File: src/rtl/regfile_pkg.sv
// Shared register-file constants and write-back source indices.
package regfile_pkg;
    localparam int XLEN     = 32;
    localparam int REG_AW   = 5;
    localparam int NUM_REGS = 2 ** REG_AW;

    localparam int SRC_ALU = 0;
    localparam int SRC_LSU = 1;
    localparam int SRC_CSR = 2;

    // (a + b) mod n for operands already below n; avoids a real divider.
    function automatic int wrap_add(input int a, input int b, input int n);
        int s;
        s = a + b;
        return (s >= n) ? s - n : s;
    endfunction
endpackage

File: src/rtl/regfile_wb_scheduler_if.sv
// Write-back request bundle: N requesters, each with valid/addr/data and a grant back.
interface regfile_wb_scheduler_if
    import regfile_pkg::*;
#(
    parameter int N_REQ = 3,
    parameter int XLEN  = regfile_pkg::XLEN,
    parameter int AW    = regfile_pkg::REG_AW
);
    logic [N_REQ-1:0]      req_valid;
    logic [N_REQ-1:0]      req_ready;
    logic [N_REQ*AW-1:0]   req_addr;
    logic [N_REQ*XLEN-1:0] req_data;

    modport master (output req_valid, output req_addr, output req_data, input req_ready);
    modport slave  (input req_valid, input req_addr, input req_data, output req_ready);
endinterface

File: src/rtl/regfile_wb_scheduler_rr_arbiter.sv
// N-way round-robin arbiter: combinational grant, pointer advances past each winner.
module rr_arbiter
    import regfile_pkg::*;
#(
    parameter  int N  = 3,
    localparam int PW = (N > 1) ? $clog2(N) : 1
) (
    input  logic          clk,
    input  logic          reset,
    input  logic [N-1:0]  i_req,
    output logic [N-1:0]  o_grant,
    output logic [PW-1:0] o_idx,
    output logic          o_any
);
    logic [PW-1:0] r_ptr;
    logic [PW-1:0] w_cand;

    // NOTE: combinational blocks use blocking '=' with every output defaulted
    // first, so the loop reads its own earlier result and no latch is inferred.
    always_comb begin
        o_grant = '0;
        o_idx   = '0;
        o_any   = 1'b0;
        w_cand  = '0;
        if (!reset) begin
            for (int off = 0; off < N; off++) begin
                w_cand = PW'(wrap_add(int'(r_ptr), off, N));
                if (!o_any && i_req[w_cand]) begin
                    o_any = 1'b1;
                    o_idx = w_cand;
                end
            end
        end
        if (o_any) o_grant[o_idx] = 1'b1;
    end

    always_ff @(posedge clk) begin
        if (reset)      r_ptr <= '0;
        else if (o_any) r_ptr <= PW'(wrap_add(int'(o_idx), 1, N));
    end
endmodule

File: src/rtl/regfile_wb_scheduler.sv
// Shares the register-file write port among write-back sources and tracks
// outstanding writes so decode can detect read-after-write hazards.
module regfile_wb_scheduler
    import regfile_pkg::*;
#(
    parameter  int N_REQ = 3,
    parameter  int XLEN  = regfile_pkg::XLEN,
    parameter  int AW    = regfile_pkg::REG_AW,
    localparam int PW    = (N_REQ > 1) ? $clog2(N_REQ) : 1
) (
    input  logic                 clk,
    input  logic                 reset,
    regfile_wb_scheduler_if.slave req_if,
    output logic                 rf_we,
    output logic [AW-1:0]        rf_a3,
    output logic [XLEN-1:0]      rf_wd3,
    input  logic                 iss_valid,
    input  logic [AW-1:0]        iss_rd,
    input  logic [AW-1:0]        chk_a1,
    input  logic [AW-1:0]        chk_a2,
    output logic                 hazard1,
    output logic                 hazard2,
    output logic [2**AW-1:0]     pending
);
    logic [N_REQ-1:0] w_grant;
    logic [PW-1:0]    w_idx;
    logic             w_any;
    logic [AW-1:0]    w_addr;
    logic [XLEN-1:0]  w_data;

    logic             r_we;
    logic [AW-1:0]    r_a3;
    logic [XLEN-1:0]  r_wd3;
    logic [2**AW-1:0] r_pending;
    logic [2**AW-1:0] w_pending_nxt;

    rr_arbiter #(.N(N_REQ)) u_arb (
        .clk     (clk),
        .reset   (reset),
        .i_req   (req_if.req_valid),
        .o_grant (w_grant),
        .o_idx   (w_idx),
        .o_any   (w_any)
    );

    assign req_if.req_ready = w_grant;
    assign w_addr = req_if.req_addr[w_idx*AW +: AW];
    assign w_data = req_if.req_data[w_idx*XLEN +: XLEN];

    // Address-0 writes finish their handshake but never enable the file.
    always_ff @(posedge clk) begin
        if (reset) begin
            r_we  <= 1'b0;
            r_a3  <= '0;
            r_wd3 <= '0;
        end else if (w_any) begin
            r_we  <= (w_addr != '0);
            r_a3  <= w_addr;
            r_wd3 <= w_data;
        end else begin
            r_we  <= 1'b0;
        end
    end

    // Clear first, then set: a fresh producer outranks a retiring write.
    always_comb begin
        w_pending_nxt = r_pending;
        if (r_we) w_pending_nxt[r_a3] = 1'b0;
        if (iss_valid && (iss_rd != '0)) w_pending_nxt[iss_rd] = 1'b1;
        w_pending_nxt[0] = 1'b0;
    end

    // NOTE: the scoreboard is a flop vector, not a RAM, so it takes a full
    // reset; a restart must not inherit stale hazards.
    always_ff @(posedge clk) begin
        if (reset) r_pending <= '0;
        else       r_pending <= w_pending_nxt;
    end

    assign rf_we   = r_we;
    assign rf_a3   = r_a3;
    assign rf_wd3  = r_wd3;
    assign pending = r_pending;
    assign hazard1 = r_pending[chk_a1];
    assign hazard2 = r_pending[chk_a2];
endmodule

File: src/flat_wrapper.sv
// flat-port wrapper written by rule: the top's interface ports become plain ports
module regfile_wb_scheduler_flat import regfile_pkg::*;
#(
    parameter  int N_REQ = 3,
    parameter  int XLEN  = regfile_pkg::XLEN,
    parameter  int AW    = regfile_pkg::REG_AW,
    localparam int PW    = (N_REQ > 1) ? $clog2(N_REQ) : 1
)
  (clk, reset, rf_we, rf_a3, rf_wd3, iss_valid, iss_rd, chk_a1, chk_a2, hazard1, hazard2, pending, req_if_req_valid, req_if_req_addr, req_if_req_data, req_if_req_ready);
  regfile_wb_scheduler_if #(.N_REQ(N_REQ), .XLEN(XLEN), .AW(AW)) req_if_i ();
  input  logic clk;
  input  logic reset;
  output logic rf_we;
  output logic [AW-1:0] rf_a3;
  output logic [XLEN-1:0] rf_wd3;
  input  logic iss_valid;
  input  logic [AW-1:0] iss_rd;
  input  logic [AW-1:0] chk_a1;
  input  logic [AW-1:0] chk_a2;
  output logic hazard1;
  output logic hazard2;
  output logic [2**AW-1:0] pending;
  input wire logic [$bits(req_if_i.req_valid)-1:0] req_if_req_valid;
  input wire logic [$bits(req_if_i.req_addr)-1:0] req_if_req_addr;
  input wire logic [$bits(req_if_i.req_data)-1:0] req_if_req_data;
  output wire logic [$bits(req_if_i.req_ready)-1:0] req_if_req_ready;
  assign req_if_i.req_valid = req_if_req_valid;
  assign req_if_i.req_addr = req_if_req_addr;
  assign req_if_i.req_data = req_if_req_data;
  assign req_if_req_ready = req_if_i.req_ready;
  regfile_wb_scheduler #(.N_REQ(N_REQ), .XLEN(XLEN), .AW(AW)) u_core (.clk(clk), .reset(reset), .req_if(req_if_i), .rf_we(rf_we), .rf_a3(rf_a3), .rf_wd3(rf_wd3), .iss_valid(iss_valid), .iss_rd(iss_rd), .chk_a1(chk_a1), .chk_a2(chk_a2), .hazard1(hazard1), .hazard2(hazard2), .pending(pending));
endmodule
File: config.mk
export PLATFORM = ihp-sg13g2
export DESIGN_NAME = regfile_wb_scheduler_flat
export DESIGN_NICKNAME = d
export VERILOG_FILES = /design/src/rtl/regfile_pkg.sv /design/src/rtl/regfile_wb_scheduler_if.sv /design/src/rtl/regfile_wb_scheduler_rr_arbiter.sv /design/src/rtl/regfile_wb_scheduler.sv /design/src/flat_wrapper.sv
export SDC_FILE = /design/constraint.sdc
export NUM_CORES = 1
export LEC_CHECK = 0
export ABC_AREA = 1
export BUFFER_PORTS_ARGS = -buffer_cell sg13g2_buf_4
export CAP_MARGIN = 10
export CORE_MARGIN = 18
export CORE_UTILIZATION = 25
export CTS_CLUSTER_DIAMETER = 40
export CTS_CLUSTER_SIZE = 7
export DETAILED_ROUTE_END_ITERATION = 10
export GPL_ROUTABILITY_DRIVEN = 0
export SLEW_MARGIN = 20
export SYNTH_ARGS = -nofsm -noshare
export SYNTH_HDL_FRONTEND = slang
export SYNTH_HIERARCHICAL = 1
export SYNTH_SLANG_ARGS = --single-unit
File: constraint.sdc
create_clock -name clk -period 1.8 [get_ports clk]
set_clock_uncertainty 0.2 [all_clocks]
set_input_delay 0.09 -clock clk [delete_from_list [all_inputs] [get_ports clk]]
set_output_delay 0.09 -clock clk [all_outputs]
set_load 0.03 [all_outputs]
## After elaboration in Yosys (flattened, before gate mapping)

Index checks and enable logic that the tools add are counted.

| cells by class | value |
|---|---|
| magnitude comparators | 15 |
| multiply operators | 1 |
| mux-type cells | 33 |
| shift operators | 2 |
| reductions and logical operators | 11 |
| add/subtract/negate cells | 7 |
| bitwise gates (word level) | 4 |

Operators with widths:

| cell | number |
|---|---|
| $shiftx A96 B8 Y32 | 1 |
| $mux W32 | 2 |
| $and A32 B32 Y32 | 1 |
| $not A32 Y32 | 1 |
| $or A32 B32 Y32 | 1 |
| $lt A5 B6 Y1 const B | 4 |
| $mux W2 | 8 |
| $shiftx A15 B6 Y5 | 1 |
| $mux W1 | 14 |
| $lt A2 B3 Y1 const B | 4 |
| $bmux W1 S5 | 2 |
| $demux W1 S5 | 2 |
| $ge A5 B1 Y1 const B | 2 |
| $reduce_bool A5 Y1 | 2 |
| $ge A3 B2 Y1 const B | 3 |
| $sub A2 B2 Y2 const B | 4 |
| $add A2 B1 Y3 const B | 2 |
| $bmux W1 S2 | 3 |
| $logic_and A1 B1 Y1 | 6 |
| $mul A2 B3 Y5 const B | 1 |
| $add A2 B2 Y3 const B | 1 |
| $mux W3 | 1 |
| $demux W1 S2 | 1 |
| $ge A2 B1 Y1 const B | 1 |
| 4 further kinds | 5 |

| storage, ports and cells | value |
|---|---|
| input bits | 132 |
| output and inout port bits | 75 |
| word-level logic and storage cells | 79 |
| register bits | 72 |

## Depth between registers and ports, before layout

Gate-level depths: netlist of run 1.

| depth | value |
|---|---|
| depth after elaboration | 19 |
| mapped depth | 18 |
| mapped depth without buffers | 16 |

## Cells and area by module

Netlist of run 1, hierarchy kept.

By module, submodules not included:

| module | cells each | seq. area each (um2) | instances | area each (um2) |
|---|---|---|---|---|
| regfile_wb_scheduler | 635 | 3,380.2 | 1 | 8,601.8 |
| rr_arbiter | 47 | 98.0 | 1 | 475.4 |

## Worst setup path after synthesis of run 1

No wires, ideal clock.

| path | value |
|---|---|
| kind | flip-flop to flip-flop |
| start | register u_core.u_arb.r_ptr[0] |
| end | register u_core.r_wd3[21], in the netlist u_core/rf_wd3[21] |
| data arrival time | 1.517 ns |
| slack | -0.041 ns |
| stages on the path, launching flop included | 14 |
| path buffers | 3 |
| required time | 1.476 ns |
| clock period less this slack | 1.841 ns |
| library setup time | 0.124 ns |
| cells stage by stage | dfrbpq_1 -> xnor2_1 -> nand2_2 -> nand3_1 -> nor2_2 -> nand3_1 -> a21oi_1 -> buf_1 -> inv_4 -> nor2_2 -> buf_8 -> buf_2 -> a21oi_1 -> a21oi_1 |

| on the way | value |
|---|---|
| word-level cells in the longest chain between the ends | 15 |
| elaborated cells between the ends (all ways) | 32 |
| those cells by class | 5 x add/sub; 3 x order compare; 1 x shift; 19 x mux; 4 x reduce/logical |

RTL lines:

| element | RTL line | text |
|---|---|---|
| start: declaration | regfile_wb_scheduler_rr_arbiter.sv:15 | `logic [PW-1:0] r_ptr;` |
| start signal: assignment | regfile_wb_scheduler_rr_arbiter.sv:39 | `else if (o_any) r_ptr <= PW'(wrap_add(int'(o_idx), 1, N));` |
| parallel branches: the longest is 12 deep, another holds $add A2 B1 Y3 | n/a |  |
| $mux W2 * | regfile_wb_scheduler_rr_arbiter.sv:28 | `if (!o_any && i_req[w_cand]) begin` |
| $mux W2 * | regfile_wb_scheduler_rr_arbiter.sv:25 | `if (!reset) begin` |
| via u_core.w_idx[1] | regfile_wb_scheduler.sv:26 | `logic [PW-1:0] w_idx;` |
| $shiftx A96 B8 Y32 * | regfile_wb_scheduler.sv:48 | `assign w_data = req_if.req_data[w_idx*XLEN +: XLEN];` |
| end signal: assignment | regfile_wb_scheduler.sv:59 | `r_wd3 <= w_data;` |
| end: declaration | regfile_wb_scheduler.sv:33 | `logic [XLEN-1:0] r_wd3;` |

Mark *: on every way through the listed nets, which the timed path passes. The select of a mux whose other input is x is not followed.
A chain may end at the register's enable or synchronous reset.

## Worst setup path after layout of run 1

| path | value |
|---|---|
| start | register u_core.u_arb.r_ptr[0] |
| end | register u_core.r_wd3[22], in the netlist u_core/rf_wd3[22] |

| on the way | value |
|---|---|
| word-level cells in the longest chain between the ends | 15 |
| elaborated cells between the ends (all ways) | 32 |
| those cells by class | 5 x add/sub; 3 x order compare; 1 x shift; 19 x mux; 4 x reduce/logical |

RTL lines:

| element |
|---|
| parallel branches: the longest is 15 deep, another holds $add A2 B1 Y3 |

Parallel ways; which one is timed is not known. The select of a mux whose other input is x is not followed.

==> impl_metrics.toml, run 1 <==
[critical_path]
slowest_stage = "dfrbpq_2"
cpPeakStageDelay_ns = 0.21
critPathLaunchType = "flop"
path_max_fanout = 7
path_cells = "xnor2_1, nand2_2, nand3_1, buf_1, o21ai_1, inv_1, a21oi_2, inv_4, nor2_2, buf_8, buf_8, a21oi_1, a21oi_1"
crit_required_ns = 1.76
critical_path_class = "flop to flop"
cp-end-kind = "flop"
arrival_ns = 1.82

[layout]
antenna_cells_inserted = 0
nets = 1272
final_cell_area_sq_um = 15900
layout.cells.non_filler = 1147
drive_gt1_share_pct = 29.9
multi_input_area_sq_um = 4840
fillCellCount = 2119
fin_util_pct = 44.3
area_growth_pct = 75.3
final-seq-area_sq_um = 3480

[clock_network]
cts_tree = "done"
clk_latency_ns = 0.29
cts_buffer_depth = 2
path_clk_slew_ns = 0.03
cts_buffers = 17
clock-sinks = 71
root_buffer = "buf_8"
cts_max_level = 4

[grt]
grt_max_degree = 17
grt_pass1_vias = 6515
grt_pass1_wl_um = 47800
antenna_found_initial = 0
grt_usage_pct = 8.24
grt_overflow = 0

[sta]
timing.slew.headroom_pct = 83.0
rsz0062_at_grt = "yes"
maxSlewViolCount = 0
drv_fanout = 1
tightest_slew_ns = 0.426
fin_crit_sh_pct = 103
fin_tns_setup_ns = -1.17
finalCriticalPeriod_ns = 1.86
setup_viol_count_final = 37
whs_ns = 0.0965
finalHoldViolCount = 0
layout_setup_ws_ns = -0.0591
max_freq_mhz = 538

[route]
drcViolationCount = 0
ant_nets = 0
wl_metal2_um = 16400
dr.pass1.iters = 4
vias = 6347
drt_iter0_drc = 373
top_layer_used = "Metal4"
avgViaCountPerCell = 5.53
wl_metal3_um = 15100
routedWlPerCell_um = 28.9
route.metal4.wl_um = 1640
routed_wl_um = 33100

[synth]
synth_top_area_share_pct = 38.3
syn_area_per_cell_sq_um = 13.3
yosysUniqueCellTypes = 29
yosysTopAreaCell = "dfrbpq_1"
yosysWarnings = 5
ys_seq_area_share_pct = 38.3
yosys-top-cells-area = "dfrbpq_1 (38%), nand2_1 (9.9%), a21oi_1 (9.9%), nand3_1 (8.4%), nand2b_1 (7.6%)"
syn-cell-area_sq_um = 9080
synthFlopType = "dfrbpq_1"
synthCells = 682
synth-seq-cells = 71

[floorplan]
fp.dieArea_sq_um = 51300
initial_core_util_pct = 25.3
n_tap_cell = 0
die_h_um = 227
io_pins = 207
placementRows = 50
die_w_um = 227
core_region_area_sq_um = 35900

[power_and_ir_drop]
power.total_mw = 5.58
leakagePower_nw = 1410
combPwrFrac_pct = 24.1
switchingPower_mw = 1.30
peakVddDrop_mv = 5.93
seq_power_share_pct = 41.4
sw_frac_of_total_pct = 23.3
power_density_nw_per_um2 = 351
cell_internal_pwr_mw = 4.28
power_frac_clock_pct = 34.5

[placed_design]
dpl_cell_area_sq_um = 12500
dp_hpwl_um = 23500
placedCellCount = 976
pre_cts_ws_ns = -0.0155
port_buffers = 205

[worst_hold_path]
hold_path.class = "input port to flop"

[flow_run]
cap_viol_max_count = 0

[outcome]
outcome = "complete, but fails checks"
failed_checks = "max-fanout violations, negative setup slack"
[cell families after synthesis]
kind of cell              share of synthesized area [%]
and+or+nand+nor                                    32.2
AOI/OAI and AO/OA                                  18.1
buffers and inverters                              10.8
DFF                                                38.3
other                                             0.240
xor gates and xnor gates                          0.160
muxes                                             0.200
[final cells by class]
| type | instances | area share, % |
|---|---|---|
| Clock buffer | 17 | 4.71 |
| Clock inverter | 9 | 0.308 |
| Inverter | 45 | 1.80 |
| Multi-Input combinational cell | 517 | 30.4 |
| Sequential cell | 71 | 21.9 |
| Tie cell | 72 | 3.28 |
| Timing Repair Buffer | 416 | 37.6 |
[synthesized netlist by cell type, types with 8 or more instances]
cell        n
a21oi_1    99
a22oi_1     8
buf_1      16
buf_2      10
buf_8       9
dfrbpq_1   71
inv_1      32
inv_2      10
nand2_1   124
nand2b_1   76
nand3_1    84
nor2_1     18
nor3_2      8
o21ai_1    71
[worst max-delay path, delay by kind of cell, from the launching register on]
kind	cells	cell delay, ns
AND/OR/NAND/NOR	3	0.33
AO/OA/AOI/OAI	4	0.37
flip-flops	1	0.21
XOR/XNOR	1	0.14
buffers and inverters	5	0.49
[sequential cells by signal (all words and copies together), names as in the netlist]
register,cells
u_core/rf_wd3,32
u_core/pending,31
u_core/rf_a3,5
u_core/u_arb/r_ptr,2
u_core/rf_we,1
[power groups by stage]
stage | Combinational [mW] | Sequential, mW | Clock, mW
after global routing | 1.43 | 2.32 | 2.04
after detailed placement | 0.978 | 2.33 | 0
final | 1.34 | 2.31 | 1.93
after CTS | 1.16 | 2.31 | 1.97
after global placement | 0.973 | 2.32 | 0
after floorplan | 0.493 | 2.39 | 0
[final timing paths]
check / start / end / slack (ns) / cells after the start
worst max-delay path: u_core/u_arb/r_ptr[0]$_SDFFE_PP0P_ / u_core/rf_wd3[22]$_SDFFE_PP0P_ / -0.06 / 13
worst min-delay path: req_if_req_valid[1] / u_core/u_arb/r_ptr[0]$_SDFFE_PP0P_ / 0.1 / 8
worst max register to register: u_core/u_arb/r_ptr[0]$_SDFFE_PP0P_ / u_core/rf_wd3[22]$_SDFFE_PP0P_ / -0.06 / 13
worst min register to register: u_core/rf_wd3[18]$_SDFFE_PP0P_ / u_core/rf_wd3[18]$_SDFFE_PP0P_ / 0.13 / 2
[repair_timing]
action / in CTS / in global routing
pin swaps: 3 / 39
gates resized for setup: 3 / 82
setup buffers: 3 / 19
hold endpoints to repair: 70 / 0
endpoints found under the setup margin: 7 / 43
hold buffers: 125 / 0
[layer usage]
layer,up-vias,GRT usage (%)
Metal1,3189,-
Metal2,2909,19.3
Metal3,249,13.7
Metal4,0,0.556
Metal5,-,0
[layout by cell type (no fill, tap or decap), drive strengths merged, types with 4 or more instances in the layout]
| cell type | instances |
|---|---|
| nand2 | 131 |
| tiehi | 71 |
| nor2 | 24 |
| a21oi | 100 |
| inv | 54 |
| dfrbpq | 71 |
| nand2b | 76 |
| buf | 310 |
| nor3 | 12 |
| nor4 | 4 |
| a22oi | 8 |
| dlygate4sd3 | 123 |
| nand3 | 84 |
| o21ai | 71 |
| nor2b | 5 |
No activity file was read; power rests on OpenSTA's default activity.
==> run 2, diff against run 1 <==
--- a/config.mk
+++ b/config.mk
@@ -9,11 +9,12 @@
 export BUFFER_PORTS_ARGS = -buffer_cell sg13g2_buf_4
 export CAP_MARGIN = 10
 export CORE_MARGIN = 18
-export CORE_UTILIZATION = 25
+export CORE_UTILIZATION = 50
 export CTS_CLUSTER_DIAMETER = 40
 export CTS_CLUSTER_SIZE = 7
 export DETAILED_ROUTE_END_ITERATION = 10
 export GPL_ROUTABILITY_DRIVEN = 0
+export PLACE_DENSITY = 0.8
 export SLEW_MARGIN = 20
 export SYNTH_ARGS = -nofsm -noshare
 export SYNTH_HDL_FRONTEND = slang
==> run 2 against run 1 <==
  * Final area shrank 0.35%
  * Non-clock buffer count increased by 9
  * Cell count increased by 0.78%
  * The run still ends with max-fanout violations, negative setup slack unresolved
==> impl_metrics.toml, run 2 (synthesized netlist as in run 1, its figures left out) <==
[layout]
most-common-layout-cells = "buf_4 (207), dlygate4sd3_1 (128), nand2_1 (119), nand3_1 (84), nand2b_1 (74)"
area_growth_pct = 74.7
largest_register_ffs = 32
final_cell_area_sq_um = 15900
nets = 1281
final_common_cell = "buf_4"
fillCellCount = 379
multi_input_area_sq_um = 4790
fin_util_pct = 89.2
final-seq-area_sq_um = 3480
drive_gt1_share_pct = 29.1
antenna_cells_inserted = 0

[sta]
maxSlewViolCount = 0
finalHoldViolCount = 0
drv_fanout = 1
layout_setup_ws_ns = -0.464
max_freq_mhz = 442
setup_viol_count_final = 43
finalCriticalPeriod_ns = 2.26
tightest_slew_ns = 0.515
rsz0062_at_grt = "yes"
fin_crit_sh_pct = 126
fin_tns_setup_ns = -11.82
timing.slew.headroom_pct = 79.5

[floorplan]
die_w_um = 171
placementRows = 35
fp.dieArea_sq_um = 29200
core_region_area_sq_um = 17800
die_h_um = 171
initial_core_util_pct = 51.1
n_tap_cell = 0
io_pins = 207

[route]
vias = 7949
dr.pass1.iters = 5
drt_iter0_drc = 1141
routedWlPerCell_um = 38.4
ant_nets = 0
avgViaCountPerCell = 6.88
routed_wl_um = 44400
drcViolationCount = 0

[power_and_ir_drop]
power_frac_clock_pct = 24.1
switchingPower_mw = 1.41
combPwrFrac_pct = 30.5
cell_internal_pwr_mw = 3.68
seq_power_share_pct = 45.5
sw_frac_of_total_pct = 27.7
peakVddDrop_mv = 14.4
leakagePower_nw = 344
power_density_nw_per_um2 = 321

[clock_network]
clock-sinks = 71
clk_latency_ns = 0.35
root_buffer = "buf_4"
cts_buffers = 17
cts_tree = "done"
cts_max_level = 4
cts_buffer_depth = 2
path_clk_slew_ns = 0.04

[critical_path]
path_max_fanout = 6
cp-end-kind = "flop"
arrival_ns = 2.27
crit_required_ns = 1.81
critPathLaunchType = "flop"
critical_path_class = "flop to flop"

[placed_design]
dpl_cell_area_sq_um = 12300
port_buffers = 205
pre_cts_ws_ns = -0.0820
dp_hpwl_um = 22200

[grt]
grt_pass1_vias = 6900
antenna_found_initial = 0
grt_overflow = 0
grt_pass1_wl_um = 53500
grt_usage_pct = 16.8
grt_max_degree = 17

[outcome]
outcome = "complete, but fails checks"
failed_checks = "max-fanout violations, negative setup slack"

[worst_hold_path]
hold_path.class = "input port to flop"

[flow_run]
cap_viol_max_count = 0
## run 2: cell types whose count changed in the layout (fill, tap and decap cells not counted), moves of 5 or more
cell | before | now
a21oi_1 | 59 | 69
a21oi_2 | 41 | 31
buf_16 | 18 | 9
buf_8 | 17 | 29
dlygate4sd3_1 | 123 | 128
## run 2: final cells by class
cell class	count	area share, %
clock buffer	17	2.47
clock inverter	9	0.309
inverter	45	1.94
multi-input combinational	517	30.2
sequential	71	22.0
tie	72	3.29
timing repair buffer	425	39.8
## run 2: power groups by stage
stage / clock network [mW] / logic, mW / registers [mW]
after floorplan: 0 / 0.493 / 2.39
after global placement: 0 / 0.918 / 2.31
after detailed placement: 0 / 0.949 / 2.32
after CTS: 1.15 / 1.17 / 2.30
after global routing: 1.28 / 1.60 / 2.32
final: 1.23 / 1.55 / 2.32
## run 2: final timing paths
path | startpoint | to | slack, ns | depth (start not counted)
min reg2reg | u_core/pending[31]$_SDFF_PP0_ | u_core/pending[31]$_SDFF_PP0_ | 0.15 | 2
min | reset | u_core/pending[31]$_SDFF_PP0_ | 0.05 | 4
max reg2reg | u_core/u_arb/r_ptr[1]$_SDFFE_PP0P_ | u_core/rf_a3[0]$_SDFFE_PP0P_ | -0.46 | 15
max | u_core/u_arb/r_ptr[1]$_SDFFE_PP0P_ | u_core/rf_a3[0]$_SDFFE_PP0P_ | -0.46 | 15
## run 2: critical path: stages, from the launching register on
cell	delay, ns
dfrbpq_2	0.21
inv_2	0.05
nand2_1	0.08
inv_2	0.06
nand2_2	0.05
nand3_1	0.17
nor2_2	0.14
nand3_1	0.20
a21oi_2	0.21
buf_8	0.15
buf_1	0.10
nand2_2	0.07
o21ai_1	0.09
a22oi_1	0.15
buf_1	0.12
a21oi_2	0.08
## run 2: metal layers
metal / up-vias / wire [um] / track usage (%)
Metal3: 998 / 17000 / 23.4
Metal2: 3691 / 18300 / 43.9
Metal5: - / 469 / 0
Metal1: 3214 / - / -
Metal4: 46 / 8630 / 2.44
## run 2: stage by stage
stage	power, mW	hold WS (ns)	std cells
2_1_floorplan	2.88	-0.0564	751
3_3_place_gp	3.23	0.0365	970
3_5_place_dp	3.27	0.0352	970
4_1_cts	4.63	0.0454	1138
5_1_grt	5.20	0.0405	1156
6_report	5.10	0.0533	1156
## run 2: repair_timing
| item | in CTS | in global routing |
|---|---|---|
| endpoints found under the hold margin | 71 | 0 |
| hold buffers | 129 | 0 |
| setup buffers | 14 | 21 |
| cloned | 0 | 0 |
| endpoints found under the setup margin | 34 | 43 |
| pin swaps | 23 | 43 |
| gates resized for setup | 33 | 68 |
==> run 3, diff against run 2 <==
--- a/config.mk
+++ b/config.mk
@@ -8,7 +8,7 @@
 export ABC_AREA = 1
 export BUFFER_PORTS_ARGS = -buffer_cell sg13g2_buf_4
 export CAP_MARGIN = 10
-export CORE_MARGIN = 18
+export CORE_MARGIN = 25
 export CORE_UTILIZATION = 50
 export CTS_CLUSTER_DIAMETER = 40
 export CTS_CLUSTER_SIZE = 7
@@ -18,5 +18,4 @@
 export SLEW_MARGIN = 20
 export SYNTH_ARGS = -nofsm -noshare
 export SYNTH_HDL_FRONTEND = slang
-export SYNTH_HIERARCHICAL = 1
 export SYNTH_SLANG_ARGS = --single-unit
==> run 3 against run 2 <==
  * The flow still finishes with violations (max-fanout violations, negative setup slack)
  * Utilization up 0.97 points
  * Routed wire length fell by 5.2%
  * Sequential share of layout area increased by 0.73 points
  * Via count is 4.7% lower
  * Worst hold slack improved by 0.059 ns
  * Synthesized area is 2.3% lower
  * Critical path depth up 1
  * Combinational power fell by 15%
  * Sequential cell count unchanged
  * Critical path type unchanged
  * Largest power group unchanged
==> impl_metrics.toml, run 3 <==
[layout]
drive_gt1_share_pct = 29.7
area_growth_pct = 73.1
most-common-layout-cells = "buf_4 (210), dlygate4sd3_1 (127), nand2_1 (106), o21ai_1 (101), a21oi_1 (91)"
antenna_cells_inserted = 0
layout.cells.non_filler = 1108
nets = 1233
final_cell_area_sq_um = 15400
final_common_cell = "buf_4"
largest_register_ffs = 32

[clock_network]
root_buffer = "buf_4"
cts_max_level = 4
clock-sinks = 71
clk_latency_ns = 0.33
cts_buffer_depth = 2
cts_tree = "done"
cts_buffers = 17
path_clk_slew_ns = 0.04

[sta]
drv_fanout = 1
timing.slew.headroom_pct = 81.0
tightest_slew_ns = 0.477
finalCriticalPeriod_ns = 1.85
whs_ns = 0.113
rsz0062_at_grt = "yes"
layout_setup_ws_ns = -0.0487
finalHoldViolCount = 0
maxSlewViolCount = 0
setup_viol_count_final = 20
fin_crit_sh_pct = 103
max_freq_mhz = 541

[synth]
ys_seq_area_share_pct = 39.2
synth.most_common_cell = "nand2_1"
syn-cell-area_sq_um = 8870
yosysUniqueCellTypes = 33
yosysWarnings = 1
synth-seq-cells = 71
yosysTopAreaCell = "dfrbpq_1"
synthCells = 651
syn_area_per_cell_sq_um = 13.6
synth_top_area_share_pct = 39.2
yosys-top-cells-area = "dfrbpq_1 (39%), a21oi_1 (10%), o21ai_1 (10%), nand2_1 (9.1%), a21oi_2 (4.4%)"
synth_commonest_cells = "nand2_1 (111), a21oi_1 (102), o21ai_1 (101), dfrbpq_1 (71), inv_1 (50)"
synthFlopType = "dfrbpq_1"

[floorplan]
placementRows = 34
fp.dieArea_sq_um = 33600
die_w_um = 183
initial_core_util_pct = 52.1
n_tap_cell = 0
die_h_um = 183
core_region_area_sq_um = 17000
io_pins = 207

[power_and_ir_drop]
cell_internal_pwr_mw = 3.57
leakagePower_nw = 308
power_frac_clock_pct = 24.5
switchingPower_mw = 1.24
peakVddDrop_mv = 6.19
combPwrFrac_pct = 27.5
sw_frac_of_total_pct = 25.8
power_density_nw_per_um2 = 313
seq_power_share_pct = 48.0

[route]
dr.pass1.iters = 5
vias = 7578
ant_nets = 0
drt_iter0_drc = 944
routed_wl_um = 42100
drcViolationCount = 0
avgViaCountPerCell = 6.84
routedWlPerCell_um = 38.0

[critical_path]
startpoint = "u_core.u_arb.r_ptr[1]$_SDFFE_PP0P_"
r2r_start = "u_core.u_arb.r_ptr[1]$_SDFFE_PP0P_"
cp-end-kind = "flop"
critical_path_class = "flop to flop"
path_max_fanout = 6
critPathLaunchType = "flop"
arrival_ns = 1.86
crit_required_ns = 1.81

[grt]
grt_pass1_wl_um = 53900
grt_pass1_vias = 6809
antenna_found_initial = 0
grt_usage_pct = 14.6
grt_max_degree = 17
grt_overflow = 0

[outcome]
failed_checks = "max-fanout violations, negative setup slack"
outcome = "complete, but fails checks"

[placed_design]
dpl_cell_area_sq_um = 12300
pre_cts_ws_ns = -0.0220
dp_hpwl_um = 23500
port_buffers = 205
placedCellCount = 936

[worst_hold_path]
hp-start = "reset"
hold_path.class = "input port to flop"

[flow_run]
cap_viol_max_count = 0
## run 3: routing by layer
layer / vias up / track usage [%] / wire (um)
Metal5: - / 0 / 155
Metal3: 859 / 21.3 / 17000
Metal2: 3582 / 36.5 / 18000
Metal1: 3110 / - / -
Metal4: 27 / 2.80 / 6950
## run 3: cell type report
class | instances | area [sq um]
timing repair buffer | 406 | 6030
multi-input combinational | 478 | 4550
sequential | 71 | 3480
fill | 405 | 1670
tie | 72 | 523
clock buffer | 17 | 392
inverter | 55 | 323
clock inverter | 9 | 49.0
## run 3: path summary, 6_finish.rpt
| path | endpoint | slack (ns) | depth (start not counted) |
|---|---|---|---|
| max | u_core.rf_wd3[8]$_SDFFE_PP0P_ | -0.05 | 16 |
| min | u_core.rf_wd3[4]$_SDFFE_PP0P_ | 0.11 | 3 |
| max reg2reg | u_core.rf_wd3[8]$_SDFFE_PP0P_ | -0.05 | 16 |
| min reg2reg | u_core.rf_wd3[18]$_SDFFE_PP0P_ | 0.12 | 2 |
## run 3: worst max-delay path: stages, from the launching register on
cell and delay (ns):
dfrbpq_2 0.22, inv_4 0.04, nand2_2 0.04, inv_2 0.04, nand2_2 0.04, nand2_2 0.05, nor2_2 0.09, nand2_1 0.07
o21ai_1 0.11, buf_2 0.13, nand2_2 0.07, buf_2 0.10, buf_8 0.09, buf_16 0.08, o21ai_1 0.15, a21o_1 0.14
a21oi_2 0.06
## run 3: power groups by stage
| stage | registers, mW | logic [mW] | clock network (mW) |
|---|---|---|---|
| floorplan | 2.37 | 0.456 | 0 |
| global placement | 2.31 | 0.887 | 0 |
| detailed placement | 2.32 | 0.906 | 0 |
| CTS | 2.30 | 1.09 | 1.13 |
| global route | 2.31 | 1.38 | 1.24 |
| finish | 2.31 | 1.32 | 1.18 |
## run 3: repair_timing
action,4_1_cts,5_1_grt
resized for setup,10,55
hold buffers,129,1
cloned,0,0
pin swaps,5,28
setup endpoints to repair,12,44
setup buffers,5,17
endpoints found under the hold margin,71,3
## run 3: cell families after synthesis
| kind of cell | count (synthesis) | synth area share [%] |
|---|---|---|
| XOR/XNOR | 1 | 0.164 |
| flip-flops | 71 | 39.2 |
| AO/OA/AOI/OAI | 268 | 30.5 |
| AND/OR/NAND/NOR | 209 | 19.6 |
| buffers and inverters | 100 | 10.4 |
| other | 2 | 0.164 |
## run 3: metrics by stage
step | power [mW] | TNS [ns] | util, %
after detailed placement | 3.22 | -0.0220 | 72.0
after global placement | 3.20 | 0 | 72.0
after CTS | 4.52 | 0 | 87.4
final | 4.81 | -0.519 | 90.2
after global routing | 4.93 | -4.17 | 90.2
after floorplan | 2.83 | 0 | -
